`src/rtl/sig_monitor.sv`:
```
// ============================================================================
// sig_monitor: captures signature stores into a FIFO, detects the halt store,
// runs a cycle watchdog and drains captured words over a valid/ready port.
// Revision: 1.0
// ============================================================================
`default_nettype none

module sig_monitor #(
  parameter int unsigned        DATA_W    = 32,
  parameter int unsigned        ADDR_W    = 32,
  parameter int unsigned        DEPTH     = 16,
  parameter logic [ADDR_W-1:0]  SIG_ADDR  = 32'h0000_0F00,
  parameter logic [ADDR_W-1:0]  HALT_ADDR = 32'hCAFE_BEEF,
  parameter int unsigned        TIMEOUT   = 500000
) (
  input  logic                     clk,
  input  logic                     rst,
  input  logic                     st_valid,
  input  logic [ADDR_W-1:0]        st_addr,
  input  logic [DATA_W-1:0]        st_data,
  output logic                     sig_valid,
  output logic [DATA_W-1:0]        sig_data,
  input  logic                     sig_ready,
  output logic [$clog2(DEPTH):0]   sig_count,
  output logic                     overflow,
  output logic                     halted,
  output logic                     timed_out,
  output logic                     done,
  output logic [31:0]              cycle_count
);

  localparam int unsigned AW = $clog2(DEPTH);
  localparam int unsigned CW = AW + 1;

  localparam logic [AW-1:0] PTR_ONE    = AW'(1);
  localparam logic [CW-1:0] CNT_ONE    = CW'(1);
  localparam logic [CW-1:0] CNT_FULL   = CW'(DEPTH);
  localparam logic [31:0]   LAST_CYCLE = 32'(TIMEOUT - 1);

  typedef enum logic [1:0] {
    ST_RUN   = 2'd0,
    ST_DRAIN = 2'd1,
    ST_DONE  = 2'd2
  } state_t;

  state_t              state_q, state_d;
  logic [AW-1:0]       wr_ptr_q, wr_ptr_d;
  logic [AW-1:0]       rd_ptr_q, rd_ptr_d;
  logic [CW-1:0]       count_q, count_d;
  logic                sig_valid_q, sig_valid_d;
  logic                overflow_q, overflow_d;
  logic                halted_q, halted_d;
  logic                timed_out_q, timed_out_d;
  logic                done_q, done_d;
  logic [31:0]         cycle_q, cycle_d;
  logic [DATA_W-1:0]   mem_q [DEPTH];

  logic                sig_hit;
  logic                halt_hit;
  logic                push_req;
  logic                full;
  logic                pop;
  logic                push;

  assign sig_hit  = st_valid && (st_addr == SIG_ADDR);
  assign halt_hit = st_valid && (st_addr == HALT_ADDR);
  assign push_req = (state_q == ST_RUN) && sig_hit;
  assign full     = (count_q == CNT_FULL);
  assign pop      = sig_valid_q && sig_ready;
  // A full FIFO still accepts a push when the head leaves in the same cycle.
  assign push     = push_req && (!full || pop);

  always_comb begin
    state_d     = state_q;
    wr_ptr_d    = wr_ptr_q;
    rd_ptr_d    = rd_ptr_q;
    count_d     = count_q;
    overflow_d  = overflow_q;
    halted_d    = halted_q;
    timed_out_d = timed_out_q;
    done_d      = done_q;
    cycle_d     = cycle_q;

    if (push) begin
      wr_ptr_d = wr_ptr_q + PTR_ONE;
    end
    if (pop) begin
      rd_ptr_d = rd_ptr_q + PTR_ONE;
    end
    if (push && !pop) begin
      count_d = count_q + CNT_ONE;
    end else if (pop && !push) begin
      count_d = count_q - CNT_ONE;
    end
    if (push_req && full && !pop) begin
      overflow_d = 1'b1;
    end

    case (state_q)
      ST_RUN: begin
        if (cycle_q != 32'hFFFF_FFFF) begin
          cycle_d = cycle_q + 32'd1;
        end
        // Halt takes priority over a watchdog expiry in the same cycle.
        if (halt_hit) begin
          halted_d = 1'b1;
          state_d  = ST_DRAIN;
        end else if (cycle_q == LAST_CYCLE) begin
          timed_out_d = 1'b1;
          state_d     = ST_DRAIN;
        end
      end
      ST_DRAIN: begin
        if (count_q == '0) begin
          state_d = ST_DONE;
          done_d  = 1'b1;
        end
      end
      ST_DONE: begin
        done_d = 1'b1;
      end
      default: begin
        state_d = ST_RUN;
      end
    endcase

    sig_valid_d = (count_d != '0) && (state_d != ST_DONE);
  end

  always_ff @(posedge clk) begin
    if (rst) begin
      state_q     <= ST_RUN;
      wr_ptr_q    <= '0;
      rd_ptr_q    <= '0;
      count_q     <= '0;
      sig_valid_q <= 1'b0;
      overflow_q  <= 1'b0;
      halted_q    <= 1'b0;
      timed_out_q <= 1'b0;
      done_q      <= 1'b0;
      cycle_q     <= '0;
    end else begin
      state_q     <= state_d;
      wr_ptr_q    <= wr_ptr_d;
      rd_ptr_q    <= rd_ptr_d;
      count_q     <= count_d;
      sig_valid_q <= sig_valid_d;
      overflow_q  <= overflow_d;
      halted_q    <= halted_d;
      timed_out_q <= timed_out_d;
      done_q      <= done_d;
      cycle_q     <= cycle_d;
    end
  end

  // Storage needs no reset; the pointers and count define what is valid.
  always_ff @(posedge clk) begin
    if (push) begin
      mem_q[wr_ptr_q] <= st_data;
    end
  end

  assign sig_valid   = sig_valid_q;
  assign sig_data    = mem_q[rd_ptr_q];
  assign sig_count   = count_q;
  assign overflow    = overflow_q;
  assign halted      = halted_q;
  assign timed_out   = timed_out_q;
  assign done        = done_q;
  assign cycle_count = cycle_q;

endmodule

`default_nettype wire

```
`config.mk`:
```
export PLATFORM = asap7
export DESIGN_NAME = sig_monitor
export DESIGN_NICKNAME = d
export VERILOG_FILES = /design/src/rtl/sig_monitor.sv
export SDC_FILE = /design/constraint.sdc
export NUM_CORES = 1
export LEC_CHECK = 0
export ABC_AREA = 1
export BUFFER_PORTS_ARGS = -buffer_cell BUFx3_ASAP7_75t_R
export CORE_MARGIN = 0.5
export CORE_UTILIZATION = 45
export CORNER = WC
export DETAILED_ROUTE_END_ITERATION = 8
export PLACE_DENSITY = 0.76
export SYNTH_ARGS = -nofsm -noshare
export SYNTH_HDL_FRONTEND = slang
export SYNTH_SLANG_ARGS = --single-unit
export TNS_END_PERCENT = 50
```
`constraint.sdc`:
```
# times in ps, capacitances in fF
create_clock -name clk -period 930 [get_ports clk]
set_clock_uncertainty 10 [all_clocks]
set_input_delay 46.5 -clock clk [delete_from_list [all_inputs] [get_ports clk]]
set_output_delay 46.5 -clock clk [all_outputs]
set_load 2 [all_outputs]
```
`asap7_excerpts/config.mk`:
```
# Some lines of asap7/config.mk
# The design's config.mk overrides what is set with ?=.
export DONT_USE_CELLS          = *x1p*_ASAP7* *xp*_ASAP7*
export DONT_USE_CELLS          += SDF* ICG*
export IO_PLACER_H             ?= M4
export IO_PLACER_V             ?= M5
export MIN_ROUTING_LAYER       ?= M2
export MIN_CLK_ROUTING_LAYER   ?= M4
export MAX_ROUTING_LAYER       ?= M7
```
`asap7_excerpts/tech.lef`:
```
# Some lines of asap7/lef/asap7_tech_1x_201209.lef
LAYER M2
  TYPE ROUTING ;
  DIRECTION HORIZONTAL ;
  WIDTH 0.018 ;
  PITCH 0.045 0.036 ;
END M2
LAYER M3
  TYPE ROUTING ;
  DIRECTION VERTICAL ;
  PITCH 0.036 ;
  WIDTH 0.018 ;
END M3
LAYER M4
  TYPE ROUTING ;
  DIRECTION HORIZONTAL ;
  PITCH 0.048 ;
  WIDTH 0.024 ;
END M4
LAYER M5
  TYPE ROUTING ;
  DIRECTION VERTICAL ;
  PITCH 0.048 ;
  WIDTH 0.024 ;
END M5
LAYER M6
  TYPE ROUTING ;
  DIRECTION HORIZONTAL ;
  PITCH 0.064 ;
  WIDTH 0.032 ;
END M6
LAYER M7
  TYPE ROUTING ;
  DIRECTION VERTICAL ;
  PITCH 0.064 ;
  WIDTH 0.032 ;
  TYPE ROUTING ;
  DIRECTION VERTICAL ;
END M7
# Some lines of asap7/lef/asap7sc7p5t_28_R_1x_220121a.lef
SITE asap7sc7p5t
  CLASS CORE ;
  SIZE 0.054 BY 0.270 ;
END asap7sc7p5t
```
`asap7_excerpts/setRC.tcl`:
```
# Some lines of asap7/setRC.tcl
# kohm/um and fF/um, for estimates until the routed wires are extracted.
set_layer_rc -layer M2 -resistance 4.62311E-02 -capacitance 1.84542E-01
set_layer_rc -layer M3 -resistance 3.63251E-02 -capacitance 1.53955E-01
set_layer_rc -layer M4 -resistance 2.03083E-02 -capacitance 1.89434E-01
set_layer_rc -layer M5 -resistance 1.93005E-02 -capacitance 1.71593E-01
set_layer_rc -layer M6 -resistance 1.18619E-02 -capacitance 1.76146E-01
set_layer_rc -layer M7 -resistance 1.25311E-02 -capacitance 1.47030E-01
set_wire_rc -signal -resistance 3.23151E-02 -capacitance 1.73323E-01
set_wire_rc -clock -resistance 5.13971E-02 -capacitance 1.44549E-01
```
`asap7_excerpts/cells.lib`:
```
/* Parts of the Liberty data used for synthesis and timing (excerpt, values as in the source). It
   holds, for a selection of cell families, the type with the most instances after synthesis. Some
   cells of the worst setup path after layout are included. Some of that path's arcs have their
   delay table, with only the index points near the path's slews and loads. Of an arc's conditions,
   only those that set its delay on the path are kept. Units and nominal conditions, the same in
   each file, are given once. Everything else is left out. */
/* asap7/lib/NLDM/asap7sc7p5t_AO_RVT_SS_nldm_211120.lib.gz */
library (asap7sc7p5t_AO_RVT_SS_nldm_211120) {
  delay_model : table_lookup;
  capacitive_load_unit (1,ff);
  leakage_power_unit : "1pW";
  time_unit : "1ps";
  voltage_unit : "1V";
  nom_temperature : 100;
  nom_voltage : 0.63;
  operating_conditions (PVT_0P63V_100C) {
    process : 1;
    temperature : 100;
    voltage : 0.63;
  }
  lu_table_template (delay_template_7x7_x1) {
    variable_1 : input_net_transition;
    variable_2 : total_output_net_capacitance;
  }
  cell (AO21x1_ASAP7_75t_R) {
    area : 0.08748;
    leakage_power () {
      value : 1595.57;
    }
    pin (Y) {
      direction : output;
      function : "(A1 * A2) + (B)";
    }
    pin (A1) {
      direction : input;
      capacitance : 0.514506;
      rise_capacitance : 0.514506;
      fall_capacitance : 0.50706;
    }
    pin (A2) {
      direction : input;
      capacitance : 0.528252;
      rise_capacitance : 0.528014;
      fall_capacitance : 0.528252;
    }
    pin (B) {
      direction : input;
      capacitance : 0.529141;
      rise_capacitance : 0.525341;
      fall_capacitance : 0.529141;
    }
  }
  cell (AO32x1_ASAP7_75t_R) {
    area : 0.11664;
    pin (Y) {
      direction : output;
      function : "(A1 * A2 * A3) + (B1 * B2)";
      timing () {
        related_pin : "B2";
        timing_sense : positive_unate;
        timing_type : combinational;
        when : "(A1 * A2 * !A3 * B1)";
        cell_fall (delay_template_7x7_x1) {
          index_1 ("20, 40, 80, 160");
          index_2 ("1.44, 2.88, 5.76");
          values ( \
            "52.4011, 61.1537, 76.3831", \
            "58.9036, 67.6824, 83.0006", \
            "70.5443, 79.3017, 94.5786", \
            "87.7715, 96.9908, 112.626" \
          );
        }
      }
    }
    pin (A1) {
      direction : input;
      capacitance : 0.466978;
      rise_capacitance : 0.464106;
      fall_capacitance : 0.466978;
    }
    pin (A2) {
      direction : input;
      capacitance : 0.382854;
      rise_capacitance : 0.382854;
      fall_capacitance : 0.380172;
    }
    pin (A3) {
      direction : input;
      capacitance : 0.431154;
      rise_capacitance : 0.431154;
      fall_capacitance : 0.427334;
    }
    pin (B1) {
      direction : input;
      capacitance : 0.415392;
      rise_capacitance : 0.415392;
      fall_capacitance : 0.415157;
    }
    pin (B2) {
      direction : input;
      capacitance : 0.373094;
      rise_capacitance : 0.373094;
      fall_capacitance : 0.368904;
    }
  }
}
/* asap7/lib/NLDM/asap7sc7p5t_INVBUF_RVT_SS_nldm_220122.lib.gz */
library (asap7sc7p5t_INVBUF_RVT_SS_nldm_211120) {
  lu_table_template (delay_template_7x7_x1) {
    variable_1 : input_net_transition;
    variable_2 : total_output_net_capacitance;
  }
  cell (BUFx3_ASAP7_75t_R) {
    area : 0.08748;
    pin (Y) {
      direction : output;
      function : "A";
      timing () {
        related_pin : "A";
        timing_sense : positive_unate;
        timing_type : combinational;
        cell_fall (delay_template_7x7_x1) {
          index_1 ("20, 40");
          index_2 ("1.44, 2.88");
          values ( \
            "30.0864, 33.4763", \
            "37.0392, 40.4033" \
          );
        }
      }
    }
    pin (A) {
      direction : input;
      capacitance : 0.587707;
      rise_capacitance : 0.587656;
      fall_capacitance : 0.587707;
    }
  }
  cell (INVx1_ASAP7_75t_R) {
    area : 0.04374;
    leakage_power () {
      value : 707.158;
    }
    pin (Y) {
      direction : output;
      function : "!A";
    }
    pin (A) {
      direction : input;
      capacitance : 0.578766;
      rise_capacitance : 0.578766;
      fall_capacitance : 0.578112;
    }
  }
  cell (INVx4_ASAP7_75t_R) {
    area : 0.08748;
    pin (Y) {
      direction : output;
      function : "!A";
      timing () {
        related_pin : "A";
        timing_sense : negative_unate;
        timing_type : combinational;
        cell_rise (delay_template_7x7_x1) {
          index_1 ("80, 160");
          index_2 ("23.04, 46.08");
          values ( \
            "70.1159, 106.984", \
            "95.5096, 137.691" \
          );
        }
      }
    }
    pin (A) {
      direction : input;
      capacitance : 2.17094;
      rise_capacitance : 2.17094;
      fall_capacitance : 2.16903;
    }
  }
}
/* asap7/lib/NLDM/asap7sc7p5t_SEQ_RVT_SS_nldm_220123.lib */
library (asap7sc7p5t_SEQ_RVT_SS_nldm_220123) {
  cell (DFFHQNx1_ASAP7_75t_R) {
    area : 0.2916;
    leakage_power () {
      value : 3148.24;
    }
    pin (QN) {
      direction : output;
      function : "IQN";
    }
    pin (CLK) {
      direction : input;
      capacitance : 0.446638;
      rise_capacitance : 0.446567;
      fall_capacitance : 0.446638;
    }
    pin (D) {
      direction : input;
      capacitance : 0.524726;
      rise_capacitance : 0.524726;
      fall_capacitance : 0.518657;
    }
    ff (IQN,IQNN) {
      clocked_on : "CLK";
      next_state : "!D";
    }
  }
}
/* asap7/lib/NLDM/asap7sc7p5t_SIMPLE_RVT_SS_nldm_211120.lib.gz */
library (asap7sc7p5t_SIMPLE_RVT_SS_nldm_211120) {
  lu_table_template (delay_template_7x7_x1) {
    variable_1 : input_net_transition;
    variable_2 : total_output_net_capacitance;
  }
  cell (AND3x1_ASAP7_75t_R) {
    area : 0.08748;
    pin (Y) {
      direction : output;
      function : "(A * B * C)";
      timing () {
        related_pin : "A";
        timing_sense : positive_unate;
        timing_type : combinational;
        cell_rise (delay_template_7x7_x1) {
          index_1 ("20, 40, 80");
          index_2 ("0.72, 1.44");
          values ( \
            "36.3848, 42.2546", \
            "42.2451, 48.0964", \
            "51.2541, 57.2655" \
          );
        }
      }
    }
    pin (A) {
      direction : input;
      capacitance : 0.548668;
      rise_capacitance : 0.547046;
      fall_capacitance : 0.548668;
    }
    pin (B) {
      direction : input;
      capacitance : 0.511133;
      rise_capacitance : 0.511133;
      fall_capacitance : 0.501984;
    }
    pin (C) {
      direction : input;
      capacitance : 0.510343;
      rise_capacitance : 0.510343;
      fall_capacitance : 0.499426;
    }
  }
  cell (NOR2x1_ASAP7_75t_R) {
    area : 0.08748;
    leakage_power () {
      value : 1352.53;
    }
    pin (Y) {
      direction : output;
      function : "(!A * !B)";
    }
    pin (A) {
      direction : input;
      capacitance : 0.940205;
      rise_capacitance : 0.913092;
      fall_capacitance : 0.940205;
    }
    pin (B) {
      direction : input;
      capacitance : 0.955654;
      rise_capacitance : 0.955654;
      fall_capacitance : 0.953931;
    }
  }
}
```
Use of the excerpt's cells after synthesis
Cells by type
  DFFHQNx1: count 568, area 165.629 µm²
  AO21x1: count 501, area 43.827 µm²
  INVx1: count 485, area 21.214 µm²
  NOR2x1: count 338, area 29.568 µm²
  BUFx3: count 61, area 5.336 µm²
  AND3x1: count 52, area 4.549 µm²
  AO32x1: count 32, area 3.732 µm²
  INVx4: count 2, area 0.175 µm²
  other types (28): count 1372, area 135.259 µm²
  total: count 3411, area 409.290 µm²

Slew, load and delay along the final worst setup path
Loads are pin plus wire capacitance. Wire resistance can move a delay away from a plain table lookup.
Start of the path
  path kind: register -> output
  launch clock arrival: 150.6 ps
Arcs
  DFFHQNx3: arc CLK->QN, transitions rise->fall, input wire delay 0.0 ps, input slew 25.7 ps, fanout 33, load 28.87 fF, cell delay 181.7 ps, arrival at the output 332.4 ps
  INVx4: arc A->Y, transitions fall->rise, input wire delay 2.3 ps, input slew 150.1 ps, fanout 44, load 38.05 fF, cell delay 117.0 ps, arrival at the output 451.6 ps
  BUFx3: arc A->Y, transitions rise->rise, input wire delay 2.5 ps, input slew 172.4 ps, fanout 38, load 29.60 fF, cell delay 116.9 ps, arrival at the output 571.1 ps
  AO21x1: arc A1->Y, transitions rise->rise, input wire delay 8.9 ps, input slew 160.2 ps, fanout 1, load 0.66 fF, cell delay 47.7 ps, arrival at the output 627.7 ps
  AO21x1: arc B->Y, transitions rise->rise, input wire delay 0.1 ps, input slew 20.0 ps, fanout 1, load 0.67 fF, cell delay 24.6 ps, arrival at the output 652.4 ps
  AND3x1: arc A->Y, transitions rise->rise, input wire delay 0.1 ps, input slew 22.7 ps, fanout 1, load 0.99 fF, cell delay 39.4 ps, arrival at the output 691.8 ps
  NOR2x1: arc B->Y, transitions rise->fall, input wire delay 0.0 ps, input slew 26.9 ps, fanout 1, load 0.57 fF, cell delay 16.3 ps, arrival at the output 708.2 ps
  AO32x1: arc B2->Y, transitions fall->fall, input wire delay 0.1 ps, input slew 50.1 ps, fanout 1, load 1.53 fF, cell delay 62.3 ps, arrival at the output 770.5 ps
  BUFx3: arc A->Y, transitions fall->fall, input wire delay 0.3 ps, input slew 29.5 ps, fanout 1, load 2.07 fF, cell delay 34.8 ps, arrival at the output 805.6 ps
End of the path
  data arrival time: 805.8 ps
  data required time: 873.5 ps
  slack: 67.7 ps

==> results.yml <==
outcome:
  status: "complete, no violations"
timing:
  fin_ws_ps: 67.7
  finalHoldViolCount: 0
  fmax_mhz: 1160
  tns_ps: 0
  rsz0062_at_grt: "false"
  setup_violations: 0
  relSlewSlack: 0.201
  finalCritPeriodShare: 0.927
  fin_hold_ws_ps: 5.89
  tightest_slew_ps: 256
  finalCriticalPeriod_ps: 862
  slew_viol_final: 0
drt:
  route.detailed.wl_per_inst_um: 2.16
  drt-total-wl_um: 8200
  first_pass_iters: 4
  drc: 0
  drt_iter0_drc: 561
  vias: 27836
  via_per_inst: 7.32
  ant_nets: 0
clocking:
  cts.sinks: 568
  numCtsBuffers: 31
  cts-resized-gates: 0
  htree_levels: 1
  postCtsSetupBuffers: 0
  root_buffer: "BUFx8"
  clk_path_buf_depth: 3
  clock_latency_ps: 153
  cts_tree: "built"
  clk_pin_slew_ps: 26
  holdBufCountCts: 157
setup_path:
  regToRegSetupSlack_ps: 246
  cpMaxStageDelayCell: "DFFHQNx3"
  worst_ep_arrival_time_ps: 806
  max_stage_delay_ps: 182
  crit_chain: "INVx4 > BUFx3 > AO21x1 > AO21x1 > AND3x1 > NOR2x1 > AO32x1 > BUFx3"
  reg2reg_depth: 10
  worstSetupStartpointType: "register"
  critical_path.max_fanout: 44
  worstSetupEndpointType: "output pin"
  cp.required_ps: 874
  worstSetupPathType: "reg2out"
  r2r_start: "state_q[1]$_SDFF_PP0_"
  worstReg2RegEnd: "mem_q[2][10]$_DFFE_PP_"
power_and_ir_drop:
  p_leak_nw: 6220
  p_switching_mw: 0.314
  p_int_mw: 0.893
  ir_worst_vdd_mv: 2.01
  clkPwrFrac: 0.344
  pwr_density_cell_mw_per_mm2: 2770
  switching_share: 0.259
  pwr-share-comb: 0.177
  pwr-share-seq: 0.479
placed_design:
  dp.cells: 3590
  portBuffers: 141
  gp_congestion: 0.560
  dp_hpwl_um: 4800
  place_ws_ps: 241
yosys:
  synth_comb_area_leader: "compound AO/OA/AOI/OAI gates"
  async_flop_share: 0
  ys_ff_latch: 568
  yosys_warnings: 1
  synth_compound_area_frac: 0.279
  ys_types: 36
  postSynthAreaPerCell_um2: 0.120
  synthCells: 3411
  synthFlopType: "DFFHQNx1"
  synth_xor_area_frac: 0.00274
  synthesis.nets: 3479
  syn_area_um2: 409
  yosys.area_share.simple: 0.205
  ys_seq_area_frac: 0.405
  synth-adder-area-share: 0
hold_path:
  holdPathStages: 5
  min_from: "st_data[19]"
  hold_class: "in2reg"
  worstHoldEndpoint: "mem_q[4][19]$_DFFE_PP_"
die:
  start_util: 0.454
  die_h_um: 31.2
  rows: 111
  core_um2: 901
  dieArea_um2: 971
  die_w_um: 31.2
  io_pins: 142
finish:
  layoutNonFillerInstCount: 3803
  nets: 3570
  syn_to_final_growth_pct: 6.88
  antenna_cells: 0
  layout_common_cells: "DFFHQNx1 (564), AO21x1 (501), INVx1 (481)"
  layout_commonest_cell: "DFFHQNx1"
  final_layout_size_suffix_gt1_frac: 0.195
global_routing:
  grt.overflow.total: 0
  grt_max_degree: 86
  first_global_vias: 25640
  grt_pass1_wl_um: 12900
  track_usage: 0.101
job:
  cap_violations: 0
flip-flops by register name, indices dropped and copies added (netlist names), named ones only:
| signal | cells |
|---|---|
| timed_out | 1 |
| sig_valid | 1 |
| rd_ptr_q | 4 |
| wr_ptr_q | 4 |
| overflow | 1 |
| mem_q | 512 |
| done | 1 |
| halted | 1 |
| cycle_count | 32 |
| state_q | 2 |
| sig_count | 5 |
worst max path at each step:
stage                                            from                           end  slack, ps  cells after the start
after global routing                         register                  sig_data[26]         46                      8
after detailed placement                     register                  sig_data[26]        241                      8
final                                        register                  sig_data[26]         68                      8
after global placement                       register                  sig_data[26]        243                      8
after floorplan           cycle_count[0]$_SDFFE_PP0P_  cycle_count[23]$_SDFFE_PP0P_        382                     12
after CTS                                    register                  sig_data[26]         75                      8
power by group through the flow:
stage	sequential, mW	clock, mW	combinational (mW)
after floorplan	0.598	0	0.184
after global placement	0.602	0	0.207
after detailed placement	0.602	0	0.207
after CTS	0.582	0.419	0.215
after global routing	0.582	0.434	0.225
final	0.582	0.417	0.215
synth_stat cells, types with 17 or more instances:
library cell | instances | area (µm²)
AO21x1 | 501 | 43.8
BUFx2 | 224 | 16.3
AO32x1 | 32 | 3.73
NAND2x1 | 322 | 28.2
AND2x2 | 32 | 2.80
INVx1 | 485 | 21.2
AND3x1 | 52 | 4.55
DFFHQNx1 | 568 | 166
NAND3x1 | 17 | 2.73
BUFx3 | 61 | 5.34
OR3x1 | 113 | 9.89
AOI21x1 | 120 | 14.0
OA21x2 | 204 | 20.8
OAI21x1 | 269 | 31.4
NOR2x1 | 338 | 29.6
metrics by stage:
step / area (µm²) / power, mW / utilization
after CTS: 437 / 1.22 / 0.485
after floorplan: 409 / 0.781 / -
final: 437 / 1.21 / 0.485
after global placement: 413 / 0.809 / 0.458
after detailed placement: 413 / 0.809 / 0.458
after global routing: 437 / 1.24 / 0.485
routing by layer:
layer / up-vias / global-route usage / wire (µm)
M7: - / 0 / 0
M1: 11087 / - / -
M6: 0 / 0 / 0
M3: 1501 / 0.209 / 3950
M2: 15128 / 0.254 / 3260
M4: 120 / 0.0164 / 860
M5: 0 / 0.00986 / 129
final cells by class:
cell class,count,area (µm²)
inverter,496,22.3
clock inverter,9,1.04
fill,4513,464
clock buffer,47,12.1
sequential,568,166
timing repair buffer,345,28.6
tap,278,8.11
multi-input combinational,2060,199
critical path: cells and delay by family (launching register included):
| kind | cells | cell delay (ps) |
|---|---|---|
| and+or+nand+nor | 2 | 56 |
| AOI/OAI and AO/OA | 3 | 135 |
| buffers and inverters | 3 | 269 |
| DFF | 1 | 182 |
cells by family after synthesis:
group           Yosys count
buf+inv                 783
compound gates         1130
simple gates            923
flops                   568
xor+xnor                  7
Power figures use the tool's default switching activity.
